**src/rtl/des_block_assembler_pkg.sv**
```systemverilog
// Shared DES assembler definitions: block/key widths, default word width, FSM states.
// Latency: n/a (types and constants only).
// Backpressure: n/a.
package des_pkg;

  localparam int DES_BLOCK_W = 64;
  localparam int DES_KEY_W   = 64;
  localparam int DES_WORD_W  = 32;
  localparam int DES_REC_W   = DES_BLOCK_W + DES_KEY_W;

  // Word position inside the block currently being assembled.
  typedef enum logic [1:0] {
    ST_PT_HI  = 2'd0,
    ST_PT_LO  = 2'd1,
    ST_KEY_HI = 2'd2,
    ST_KEY_LO = 2'd3
  } asm_state_t;

  // Fixed word order: plaintext high, plaintext low, key high, key low, repeat.
  function automatic asm_state_t next_state(input asm_state_t s);
    case (s)
      ST_PT_HI:  return ST_PT_LO;
      ST_PT_LO:  return ST_KEY_HI;
      ST_KEY_HI: return ST_KEY_LO;
      default:   return ST_PT_HI;
    endcase
  endfunction

endpackage

```
**src/rtl/des_block_assembler_if.sv**
```systemverilog
// Bundle of the inbound word stream and the outbound {plaintext, key} block stream.
// Latency: n/a (wiring only).
// Backpressure: in_ready/out_ready valid-ready handshakes on both sides.
interface des_block_assembler_if
  import des_pkg::*;
#(
  parameter int WORD_W     = DES_WORD_W,
  parameter int FIFO_DEPTH = 2
);

  localparam int CNT_W = $clog2(FIFO_DEPTH) + 1;

  logic                   in_valid;
  logic [WORD_W-1:0]      in_data;
  logic                   in_ready;
  logic                   out_valid;
  logic                   out_ready;
  logic [DES_BLOCK_W-1:0] out_plaintext;
  logic [DES_KEY_W-1:0]   out_key;
  logic [CNT_W-1:0]       fifo_count;

  // Word producer / DES engine side.
  modport master (
    output in_valid, in_data, out_ready,
    input  in_ready, out_valid, out_plaintext, out_key, fifo_count
  );

  // Assembler side.
  modport slave (
    input  in_valid, in_data, out_ready,
    output in_ready, out_valid, out_plaintext, out_key, fifo_count
  );

endinterface

```
**src/rtl/des_block_assembler_fifo.sv**
```systemverilog
// Power-of-two circular buffer of assembled {plaintext, key} records.
// Latency: a pushed record is visible on rdata the cycle after the push edge.
// Backpressure: push ignored when full, pop ignored when empty; push+pop together keeps count.
module des_block_fifo #(
  parameter int WIDTH      = 128,
  parameter int FIFO_DEPTH = 2
) (
  input  logic                          clk,
  input  logic                          reset,
  input  logic                          push,
  input  logic                          pop,
  input  logic [WIDTH-1:0]              wdata,
  output logic [WIDTH-1:0]              rdata,
  output logic [$clog2(FIFO_DEPTH):0]   count
);

  localparam int PTR_W = $clog2(FIFO_DEPTH);
  localparam int CNT_W = PTR_W + 1;

  logic [WIDTH-1:0] mem [FIFO_DEPTH];
  logic [PTR_W-1:0] wr_ptr;
  logic [PTR_W-1:0] rd_ptr;
  logic [CNT_W-1:0] cnt;
  logic             do_push;
  logic             do_pop;

  assign do_push = push && (cnt != CNT_W'(FIFO_DEPTH));
  assign do_pop  = pop && (cnt != '0);
  assign rdata   = mem[rd_ptr];
  assign count   = cnt;

  // Storage and pointers; pointers wrap naturally since the depth is a power of two.
  always_ff @(posedge clk or posedge reset) begin
    if (reset) begin
      for (int i = 0; i < FIFO_DEPTH; i++) begin
        mem[i] <= '0;
      end
      wr_ptr <= '0;
      rd_ptr <= '0;
      cnt    <= '0;
    end else begin
      if (do_push) begin
        mem[wr_ptr] <= wdata;
        wr_ptr      <= wr_ptr + 1'b1;
      end
      if (do_pop) begin
        rd_ptr <= rd_ptr + 1'b1;
      end
      case ({do_push, do_pop})
        2'b10:   cnt <= cnt + 1'b1;
        2'b01:   cnt <= cnt - 1'b1;
        default: cnt <= cnt;
      endcase
    end
  end

endmodule

```
**src/rtl/des_block_assembler.sv**
```systemverilog
// Gathers four inbound words into a {plaintext, key} block and queues it for the DES engine.
// Latency: block visible on out_* the cycle after its last word is accepted (FIFO empty).
// Backpressure: in_ready drops only when the FIFO is full; derived from registered count.
module des_block_assembler
  import des_pkg::*;
#(
  parameter int WORD_W     = DES_WORD_W,
  parameter int FIFO_DEPTH = 2
) (
  input  logic                  clk,
  input  logic                  reset,
  des_block_assembler_if.slave  bus
);

  localparam int CNT_W = $clog2(FIFO_DEPTH) + 1;

  asm_state_t           state;
  logic [WORD_W-1:0]    pt_hi;
  logic [WORD_W-1:0]    pt_lo;
  logic [WORD_W-1:0]    key_hi;
  logic                 accept;
  logic                 push;
  logic                 pop;
  logic [DES_REC_W-1:0] wdata;
  logic [DES_REC_W-1:0] rdata;
  logic [CNT_W-1:0]     count;

  // in_ready depends only on the registered occupancy, never on out_ready.
  assign bus.in_ready  = (count < CNT_W'(FIFO_DEPTH));
  assign bus.out_valid = (count != '0);
  assign accept        = bus.in_valid && bus.in_ready;
  assign push          = accept && (state == ST_KEY_LO);
  assign pop           = bus.out_valid && bus.out_ready;

  // The final key word bypasses staging and goes straight into the record.
  assign wdata = {pt_hi, pt_lo, key_hi, bus.in_data};

  assign bus.out_plaintext = rdata[DES_REC_W-1:DES_KEY_W];
  assign bus.out_key       = rdata[DES_KEY_W-1:0];
  assign bus.fifo_count    = count;

  // Word-position FSM with staging registers; it holds whenever no word is accepted.
  always_ff @(posedge clk or posedge reset) begin
    if (reset) begin
      state  <= ST_PT_HI;
      pt_hi  <= '0;
      pt_lo  <= '0;
      key_hi <= '0;
    end else if (accept) begin
      case (state)
        ST_PT_HI:  pt_hi  <= bus.in_data;
        ST_PT_LO:  pt_lo  <= bus.in_data;
        ST_KEY_HI: key_hi <= bus.in_data;
        default:   ;
      endcase
      state <= next_state(state);
    end
  end

  des_block_fifo #(
    .WIDTH      (DES_REC_W),
    .FIFO_DEPTH (FIFO_DEPTH)
  ) u_fifo (
    .clk   (clk),
    .reset (reset),
    .push  (push),
    .pop   (pop),
    .wdata (wdata),
    .rdata (rdata),
    .count (count)
  );

endmodule

```
**src/flat_wrapper.sv**
```systemverilog
// flat-port wrapper written by rule: the top's interface ports become plain ports
module des_block_assembler_flat import des_pkg::*;
#(
  parameter int WORD_W     = DES_WORD_W,
  parameter int FIFO_DEPTH = 2
)
  (clk, reset, bus_in_valid, bus_in_data, bus_out_ready, bus_in_ready, bus_out_valid, bus_out_plaintext, bus_out_key, bus_fifo_count);
  des_block_assembler_if #(.WORD_W(WORD_W), .FIFO_DEPTH(FIFO_DEPTH)) bus_i ();
  input  logic clk;
  input  logic reset;
  input wire logic [$bits(bus_i.in_valid)-1:0] bus_in_valid;
  input wire logic [$bits(bus_i.in_data)-1:0] bus_in_data;
  input wire logic [$bits(bus_i.out_ready)-1:0] bus_out_ready;
  output wire logic [$bits(bus_i.in_ready)-1:0] bus_in_ready;
  output wire logic [$bits(bus_i.out_valid)-1:0] bus_out_valid;
  output wire logic [$bits(bus_i.out_plaintext)-1:0] bus_out_plaintext;
  output wire logic [$bits(bus_i.out_key)-1:0] bus_out_key;
  output wire logic [$bits(bus_i.fifo_count)-1:0] bus_fifo_count;
  assign bus_i.in_valid = bus_in_valid;
  assign bus_i.in_data = bus_in_data;
  assign bus_i.out_ready = bus_out_ready;
  assign bus_in_ready = bus_i.in_ready;
  assign bus_out_valid = bus_i.out_valid;
  assign bus_out_plaintext = bus_i.out_plaintext;
  assign bus_out_key = bus_i.out_key;
  assign bus_fifo_count = bus_i.fifo_count;
  des_block_assembler #(.WORD_W(WORD_W), .FIFO_DEPTH(FIFO_DEPTH)) u_core (.clk(clk), .reset(reset), .bus(bus_i));
endmodule
```
**config.mk**
```make
export PLATFORM = ihp-sg13g2
export DESIGN_NAME = des_block_assembler_flat
export DESIGN_NICKNAME = d
export VERILOG_FILES = /design/src/rtl/des_block_assembler_pkg.sv /design/src/rtl/des_block_assembler_if.sv /design/src/rtl/des_block_assembler_fifo.sv /design/src/rtl/des_block_assembler.sv /design/src/flat_wrapper.sv
export SDC_FILE = /design/constraint.sdc
export NUM_CORES = 1
export LEC_CHECK = 0
export ABC_AREA = 1
export BUFFER_PORTS_ARGS = -buffer_cell sg13g2_buf_2
export CORE_MARGIN = 25
export CORE_UTILIZATION = 47
export CTS_CLUSTER_SIZE = 8
export DETAILED_ROUTE_END_ITERATION = 10
export PLACE_DENSITY_LB_ADDON = 0.12
export SLEW_MARGIN = 10
export SYNTH_ARGS = -nofsm -noshare
export SYNTH_HDL_FRONTEND = slang
export SYNTH_SLANG_ARGS = --single-unit
```
**constraint.sdc**
```tcl
create_clock -name clk -period 11.31 [get_ports clk]
set_clock_uncertainty 0.2 [all_clocks]
set_input_delay 0.5655 -clock clk [delete_from_list [all_inputs] [get_ports clk]]
set_output_delay 0.5655 -clock clk [all_outputs]
set_load 0.01 [all_outputs]
```
# Yosys cells after proc, flatten, opt, wreduce, memory -nomap -nowiden
# Cells that the tools add are included.
# classes
n_bitwise	2
addsub	4
n_mux	8
eq_ne	6
n_lt_le_gt_ge	4
n_reduce_logical	12
# ops
operator	n
two-way mux 128 bit	4
bitwise mux 256 bit	1
demux 128 bit (select 1 bit)	1
== test 2 bit, second input constant	3
logical AND 1 bit	6
case mux 2 bit (3 select lines)	1
AND reduction 2 bit	3
== test 2 x 1 -> 1 bit, second input constant	2
greater-or-equal comparator 2 bit, second input constant	2
NOT 1 -> 2 bit	2
case mux 2 bit (2 select lines)	1
nonzero test 2 bit	2
adder 1 bit, second input constant	2
adder 2 x 1 -> 2 bit, second input constant	1
zero test 2 bit	1
less-than comparator 2 x 1 -> 1 bit, second input constant	1
less-than comparator 2 bit, second input constant	1
inequality test 2 bit, second input constant	1
subtractor 2 x 1 -> 2 bit, second input constant	1
# totals
regBits	358
input_bits	36
out_inout_bits	132
word_cells	45

# Depth between registers and ports, before layout
# Gate-level depths: netlist of the first run.
# logic_depth
ltp_word	6
mapped_depth	10
ltp_nobuf	7

# By module
# A second synthesis of the first run with hierarchy kept.
# hier_totals
cells_unflattened	1741
area_unflattened_um2	30902.9
# modules_own_cells
mod	area_per_inst_um2	seq_area_each_um2	n_inst	cells_each
des_block_fifo	23371.3	12737.1	1	1307
des_block_assembler	7531.6	4800.9	1	434

# Least setup slack after synthesis of the first run
# Ideal clock, no wire load.
# synth_path
path_kind	register to output
from	register u_core.u_fifo.rd_ptr
to	output bus_out_plaintext[29]
t_required_ns	10.545
stages_incl_launch_ff	5
path_slack_ns	9.806
arrival_ns	0.739
n_path_buf	3
path_cell_list	dfrbpq_1 -> buf_1 -> buf_2 -> buf_2 -> mux2_1
# synth_between
elab_chain_cells	4
# synth_lines
element	line_no	rtl
start: declaration	des_block_assembler_fifo.sv:22	logic [PTR_W-1:0] rd_ptr;
start signal: assignment	des_block_assembler_fifo.sv:47	rd_ptr <= rd_ptr + 1'b1;
NOT 1 -> 2 bit (not written as such)	des_block_assembler_fifo.sv:29	assign rdata = mem[rd_ptr];
two-way mux 128 bit (not written as such) (3 in series)	des_block_assembler_fifo.sv:29	
end: declaration	flat_wrapper.sv:16	output wire logic [$bits(bus_i.out_plaintext)-1:0] bus_out_plaintext;
# No other way between the ends. The select of a mux whose other input is x is not followed.

# Worst setup path in the final report of the first run
# layout_path
from	register u_core.u_fifo.rd_ptr
to	output bus_out_key[17]
# layout_between
elab_chain_cells	4
# layout_lines
element	line_no	rtl
NOT 1 -> 2 bit (not written as such)	des_block_assembler_fifo.sv:29	
two-way mux 128 bit (not written as such) (3 in series)	des_block_assembler_fifo.sv:29	
end: declaration	flat_wrapper.sv:17	output wire logic [$bits(bus_i.out_key)-1:0] bus_out_key;
# No other way between the ends. The select of a mux whose other input is x is not followed.

==> summary.txt, run 1 <==
Run status
  • Status: finished, final reports clean

Floorplanning
  • Top Ports: 168
  • Die Area: 0.08894 sq mm
  • Row cnt: 65
  • # Taps: 0
  • Die Span Y: 298.2 um
  • Initial Util: 47.59%
  • Core area: 0.06086 sq mm
  • Die W: 298.2 um

Synthesis
  • Cell variety after synth: 19
  • Area share of the leading cell type in the synthesized netlist: 60.56%
  • Xor/xnor share of the synthesized area: 0.1504%
  • Main combinational cell family by area after synthesis: compound AO/OA/AOI/OAI gates
  • Sequential element share of the synthesized area: 60.56%
  • Post-synthesis register bit count: 358
  • Yosys top cell by area: dfrbpq_1
  • Synth area leaders: dfrbpq_1 (61%), o21ai_1 (11%), nand2_1 (9.1%)
  • Synth Cell Area: 0.02896 sq mm
  • Mux contribution to synthesized area: 8.020%
  • Syn_nets: 1490
  • Synthesized instance count: 1454
  • Ys flop type: dfrbpq_1
  • Post-synthesis compound-gate area fraction: 11.09%
  • Post-synthesis simple-gate area fraction: 9.598%
  • Yosys warns: 1
  • Average size of a mapped cell: 19.92 sq um

CTS
  • Cts-stage hold buffer count: 0
  • CTS sink cnt: 358
  • Max Buffers Root-to-Sink: 3
  • Clock latency on the worst-skew pair: 0.32 ns
  • CTS tree: built
  • Setup Buffers After CTS: 0
  • Root Buffer: buf_8
  • Number of CTS-inserted buffers: 54
  • Cts repair resizes: 0
  • H-Tree Depth: 3
  • Clk slew on worst S/H paths: 0.03 ns

Route
  • Wire per inst: 32.54 um
  • Via density: 6.120
  • Routed Antenna Nets: 0
  • DRC: 0
  • Drt initial violations: 521
  • Total Wirelength: 57600 um
  • Vias after detailed routing: 10830
  • Drt first pass iters: 4

Place
  • Placer Congestion: 0.5256
  • Cells after DPL: 1712
  • Final HPWL DP: 43740 um
  • Port-buffer cells: 167

Final layout
  • Layout Nets: 1804
  • ANT cells: 0
  • Final std cells w/o fill: 1770
  • Fill cell count: 3361
  • Area growth from synthesis to layout: 10.24%
  • Ratio of cells with drive above 1 in the final layout: 13.05%

GRT
  • Gr usage total: 8.368%
  • Initial antenna violation count: 0
  • Grt Metal4 use: 0.05284%
  • Largest net degree at the start of global routing: 9
  • First-pass GRT wire length: 85160 um
  • Gr busiest metal: Metal2
  • Congestion Overflow GR: 0
  • Vias in the first global route: 11510
  • Global routing usage on Metal2: 19.13%
  • Metal3 Use GR: 14.68%

Power
  • Leak: 2011 nW
  • Worst VDD drop: 3.142 mV
  • PD cells: 151.7 mW/mm^2

STA
  • Max-slew violation count: 0
  • Setup violations, final: 0
  • Worst Max-Slew Pin Slew: 0.4070 ns
  • Slew margin rel.: 83.77%
  • Period utilization: 26.20%
  • Final Hold Viols: 0
  • Max-fanout violation count: 0
  • F_max: 0.3374 GHz
  • RSZ-0062 raised after global routing: no
  • Setup Total Neg Slack: 0 ns
  • Min Tclk post-route: 2.964 ns

Critical path
  • Crit Path Class: flop to output pin
  • CP max FO: 8
  • CP top delay family: buffers and inverters
  • CP Cell Sequence: buf_1 > buf_1 > buf_1 > buf_1 > buf_1 > mux2_1 > buf_2
  • Buf+Inv Stages, Crit Path: 6
  • Crit path largest cell delay: 0.29 ns
  • Critical Path Source Type: flop
  • Slowest-stage cell, CP: dfrbpq_1
  • Most used cell, CP: buf_1
  • Worst EP required: 10.54 ns
  • Worst Setup End Kind: output pin
  • Worst Path Arrival: 2.20 ns

Worst hold path
  • HP Class: flop to flop

Run
  • Max Cap Viol: 0
## metal layers
metal | wire length, um | up-vias
Metal4 | 1078 | 0
Metal1 | - | 5660
Metal3 | 27750 | 84
Metal2 | 28780 | 5088
Metal5 | 0 | -
## stage by stage
stage	power, mW	area (sq um)	utilization [%]	setup WS (ns)	hold WS [ns]
6_report	4.842	31920	52.46	8.346	0.08507
5_1_grt	5.081	31920	52.46	8.121	0.09739
4_1_cts	4.879	31920	52.46	8.282	0.08884
3_5_place_dp	3.841	29530	48.52	8.514	0.08031
3_3_place_gp	3.822	29530	48.52	8.581	0.07733
2_1_floorplan	3.486	28960	-	4.309	0.06607
## tightest hold or removal path: stages (launching register included)
cell and delay [ns]:
dfrbpq_1 0.17, nand2_1 0.04, o21ai_1 0.04
## layout by cell type (no fill, tap or decap), drive strengths merged, types with 2 or more instances in the layout
| master | synthesis | final |
|---|---|---|
| nor2 | 4 | 4 |
| nand2 | 365 | 365 |
| dfrbpq | 358 | 358 |
| nor2b | 2 | 2 |
| o21ai | 354 | 354 |
| nand3 | 6 | 6 |
| mux2 | 128 | 128 |
| buf | 97 | 412 |
| xnor2 | 2 | 2 |
| inv | 136 | 137 |
## layout make-up
class                      count  area, sq um  share of cell area (%)
multi-input combinational    863         8357                   26.18
sequential                   358        17540                   54.94
timing repair buffer         355         2879                   9.020
clock inverter                 1        7.258                 0.02273
clock buffer                  57         2390                   7.485
inverter                     136        753.0                   2.359
## path summary, 6_finish.rpt
check / from / end / slack, ns / cells past startpoint
min in group asynchronous: reset / u_core.u_fifo.mem[30] / 0.38 / 2
setup reg to reg: u_core.u_fifo.count[1] / u_core.u_fifo.mem[60] / 9.04 / 13
hold / removal: u_core.u_fifo.mem[217] / u_core.u_fifo.mem[217] / 0.09 / 2
setup / recovery: u_core.u_fifo.rd_ptr / bus_out_key[17] / 8.35 / 7
max in group asynchronous: reset / u_core.u_fifo.mem[82] / 8.85 / 9
hold reg to reg: u_core.u_fifo.mem[217] / u_core.u_fifo.mem[217] / 0.09 / 2
## logic make-up after synthesis
group	after synthesis
xor+xnor	3
buf+inv	233
simple gates	378
compound gates	354
flops	358
mux	128
## Yosys cell counts (2+ instances only)
cell type and n:
nand2_1 363, mux2_1 128, buf_2 22, nand3_1 6, nand2_2 2, buf_1 4
xnor2_1 2, nor2b_1 2, buf_8 31, inv_1 135, nor2_1 2, o21ai_1 354
buf_4 15, dfrbpq_1 358, nor2_2 2, buf_16 25
## where the power goes
group          internal [mW]  switching [mW]
sequential              2.48           0.187
clock                  0.672           0.361
combinational          0.528           0.617
total                   3.68            1.16
## sequential cells by signal, indices dropped and copies added, names as in the netlist
register	count
u_core.u_fifo.rd_ptr	1
u_core.pt_hi	32
u_core.u_fifo.mem	256
u_core.u_fifo.count	2
u_core.key_hi	32
u_core.state	2
u_core.u_fifo.wr_ptr	1
u_core.pt_lo	32
Note: power is estimated with default switching activity, not from simulation.
==> run 2: changes to the inputs <==
clock period = 2.8 ns   (was 11.31 ns; I/O delays follow)
==> summary.txt, run 2 (synthesis results as in run 1) <==
Route
  • Drt first pass iters: 4 (unchanged)
  • Metal3 wire len: 28230 um (+1.7%)
  • Routed Antenna Nets: 0 (unchanged)
  • Via density: 6.166 (+0.76%)
  • Drt initial violations: 569 (+9.2%)
  • DR top layer: Metal4
  • Metal4 wire length: 564 um (-48%)
  • Vias after detailed routing: 11070 (+2.2%)
  • Wl on Metal2: 30710 um (+6.7%)
  • Wire per inst: 33.15 um (+1.9%)
  • Total Wirelength: 59500 um (+3.3%)
  • DRC: 0 (unchanged)

Final layout
  • Ratio of cells with drive above 1 in the final layout: 13.59% (+0.54 points)
  • Register Area: 0.01754 sq mm (unchanged)
  • Area of the multi-input gates: 0.008357 sq mm (unchanged)
  • Layout Nets: 1829 (+1.4%)
  • Reg with most FFs: u_core.u_fifo.mem
  • Most frequent cells in the layout: nand2_1 (363), dfrbpq_1 (358), o21ai_1 (354)
  • Commonest non-fill, non-tap cell in the layout: nand2_1
  • Area growth from synthesis to layout: 11.43%
  • Largest register FFs: 256 (unchanged)
  • ANT cells: 0 (unchanged)
  • Fill cell count: 3343 (-0.54%)

Critical path
  • Reg-to-Reg End: u_core.u_fifo.mem[37]
  • FF-to-FF path depth: 10 (-3)
  • Worst Path Arrival: 1.59 ns (-0.61 ns)
  • Crit Path Class: flop to output pin
  • CP max FO: 8 (unchanged)
  • Reg2reg start: u_core.u_fifo.count[1]
  • Worst Setup End Kind: output pin
  • Worst EP required: 2.46 ns (-8.08 ns)
  • Worst reg2reg setup slack: 1.07 ns (-7.97 ns)
  • Critical Path Source Type: flop
  • Critical Path Start: u_core.u_fifo.rd_ptr

STA
  • Slew margin rel.: 83.92% (+0.15 points)
  • Hold Slack: -0.01141 ns (-0.09648 ns)
  • RSZ-0062 raised after global routing: no
  • Max-slew violation count: 0 (unchanged)
  • F_max: 0.5174 GHz
  • Final Hold Viols: 4 (+4)
  • Worst Max-Slew Pin Slew: 0.4031 ns (-0.003862 ns)
  • Period utilization: 69.03%
  • Setup violations, final: 0 (unchanged)
  • Setup Total Neg Slack: 0 ns (unchanged)
  • Min Tclk post-route: 1.933 ns
  • Max-fanout violation count: 0 (unchanged)

Floorplanning
  • Die W: 298.2 um (unchanged)
  • Core area: 0.06086 sq mm (unchanged)
  • # Taps: 0 (unchanged)
  • Die Span Y: 298.2 um (unchanged)
  • Initial Util: 47.59% (unchanged)
  • Row cnt: 65 (unchanged)
  • Die Area: 0.08894 sq mm (unchanged)
  • Top Ports: 168 (unchanged)

Power
  • Worst VDD drop: 9.521 mV (+200%)
  • PD cells: 609.1 mW/mm^2 (+300%)
  • Total chip power: 19.65 mW (+310%)
  • Leak: 1994 nW (-0.80%)

CTS
  • Clk slew on worst S/H paths: 0.03 ns (about the same)
  • Clock latency on the worst-skew pair: 0.32 ns (about the same)
  • CTS tree: built
  • Number of CTS-inserted buffers: 54 (unchanged)
  • Max Buffers Root-to-Sink: 3 (unchanged)
  • Root Buffer: buf_8
  • Cts repair resizes: 0 (unchanged)
  • CTS sink cnt: 358 (unchanged)
  • H-Tree Depth: 3 (unchanged)

Place
  • Final HPWL DP: 44900 um (+2.6%)
  • Placer Congestion: 0.5306 (+0.95%)
  • Port-buffer cells: 167 (unchanged)

Worst hold path
  • Min-Delay Endpoint: u_core.u_fifo.mem[134]
  • HP Class: input port to flop
  • Hold depth: 3 (+1)
  • Hold Crit Start: bus_in_data[6]

GRT
  • Initial antenna violation count: 0 (unchanged)
  • Vias in the first global route: 11600 (+0.80%)
  • Congestion Overflow GR: 0 (unchanged)
  • Largest net degree at the start of global routing: 9 (unchanged)
  • First-pass GRT wire length: 87270 um (+2.5%)
  • Gr usage total: 8.584% (+0.22 points)

Run status
  • Failing checks: hold timing
  • Status: complete, but fails checks

Run
  • Max Cap Viol: 0 (unchanged)
## run 2: changes by cell type in the layout (fill, tap and decap cells not counted), sizes merged
| cell | before | now |
|---|---|---|
| dlygate4sd3 | 0 | 14 |
| buf | 412 | 423 |
## run 2: metal layers
metal	up-vias	GRT usage, %
Metal2	5275	20.14
Metal4	0	0.01441
Metal3	75	14.68
Metal1	5718	-
Metal5	-	0
## run 2: critical path: stages (launching register included)
cell and delay [ns]:
dfrbpq_1 0.25, buf_2 0.20, buf_1 0.24, buf_1 0.27
mux2_1 0.21, buf_2 0.09
## run 2: final cells by class
type,instances,share of cell area (%)
Clock inverter,1,0.02249
Timing Repair Buffer,380,9.980
Clock buffer,57,7.405
Multi-Input combinational cell,863,25.90
Sequential cell,358,54.35
Inverter,136,2.350
## run 2: where the power goes
| group | total, mW | internal (mW) | switching, mW |
|---|---|---|---|
| logic | 4.72 | 2.16 | 2.56 |
| clock network | 4.19 | 2.71 | 1.48 |
| registers | 10.7 | 10.0 | 0.740 |
## run 2: worst max path at each step
stage | end | cells after the start
after floorplan | u_core.key_hi[0] | 1
after global placement | u_core.u_fifo.mem[29] | 10
after detailed placement | u_core.u_fifo.mem[32] | 9
after CTS | bus_out_plaintext[16] | 5
after global routing | bus_out_key[46] | 5
final | bus_out_key[46] | 5
## run 2: per-stage QoR
step | util, % | instances | setup slack (ns) | area, sq um
floorplan | - | 1454 | 0.7007 | 28970
global placement | 48.72 | 1723 | 1.162 | 29650
detailed placement | 48.72 | 1723 | 1.091 | 29650
CTS | 53.03 | 1795 | 0.8328 | 32270
global route | 53.03 | 1795 | 0.7014 | 32270
finish | 53.03 | 1795 | 0.8671 | 32270
## run 2: what timing repair did
item	CTS	global route
setup buffers	0	0
hold buffers	14	0
endpoints found under the hold margin	61	0
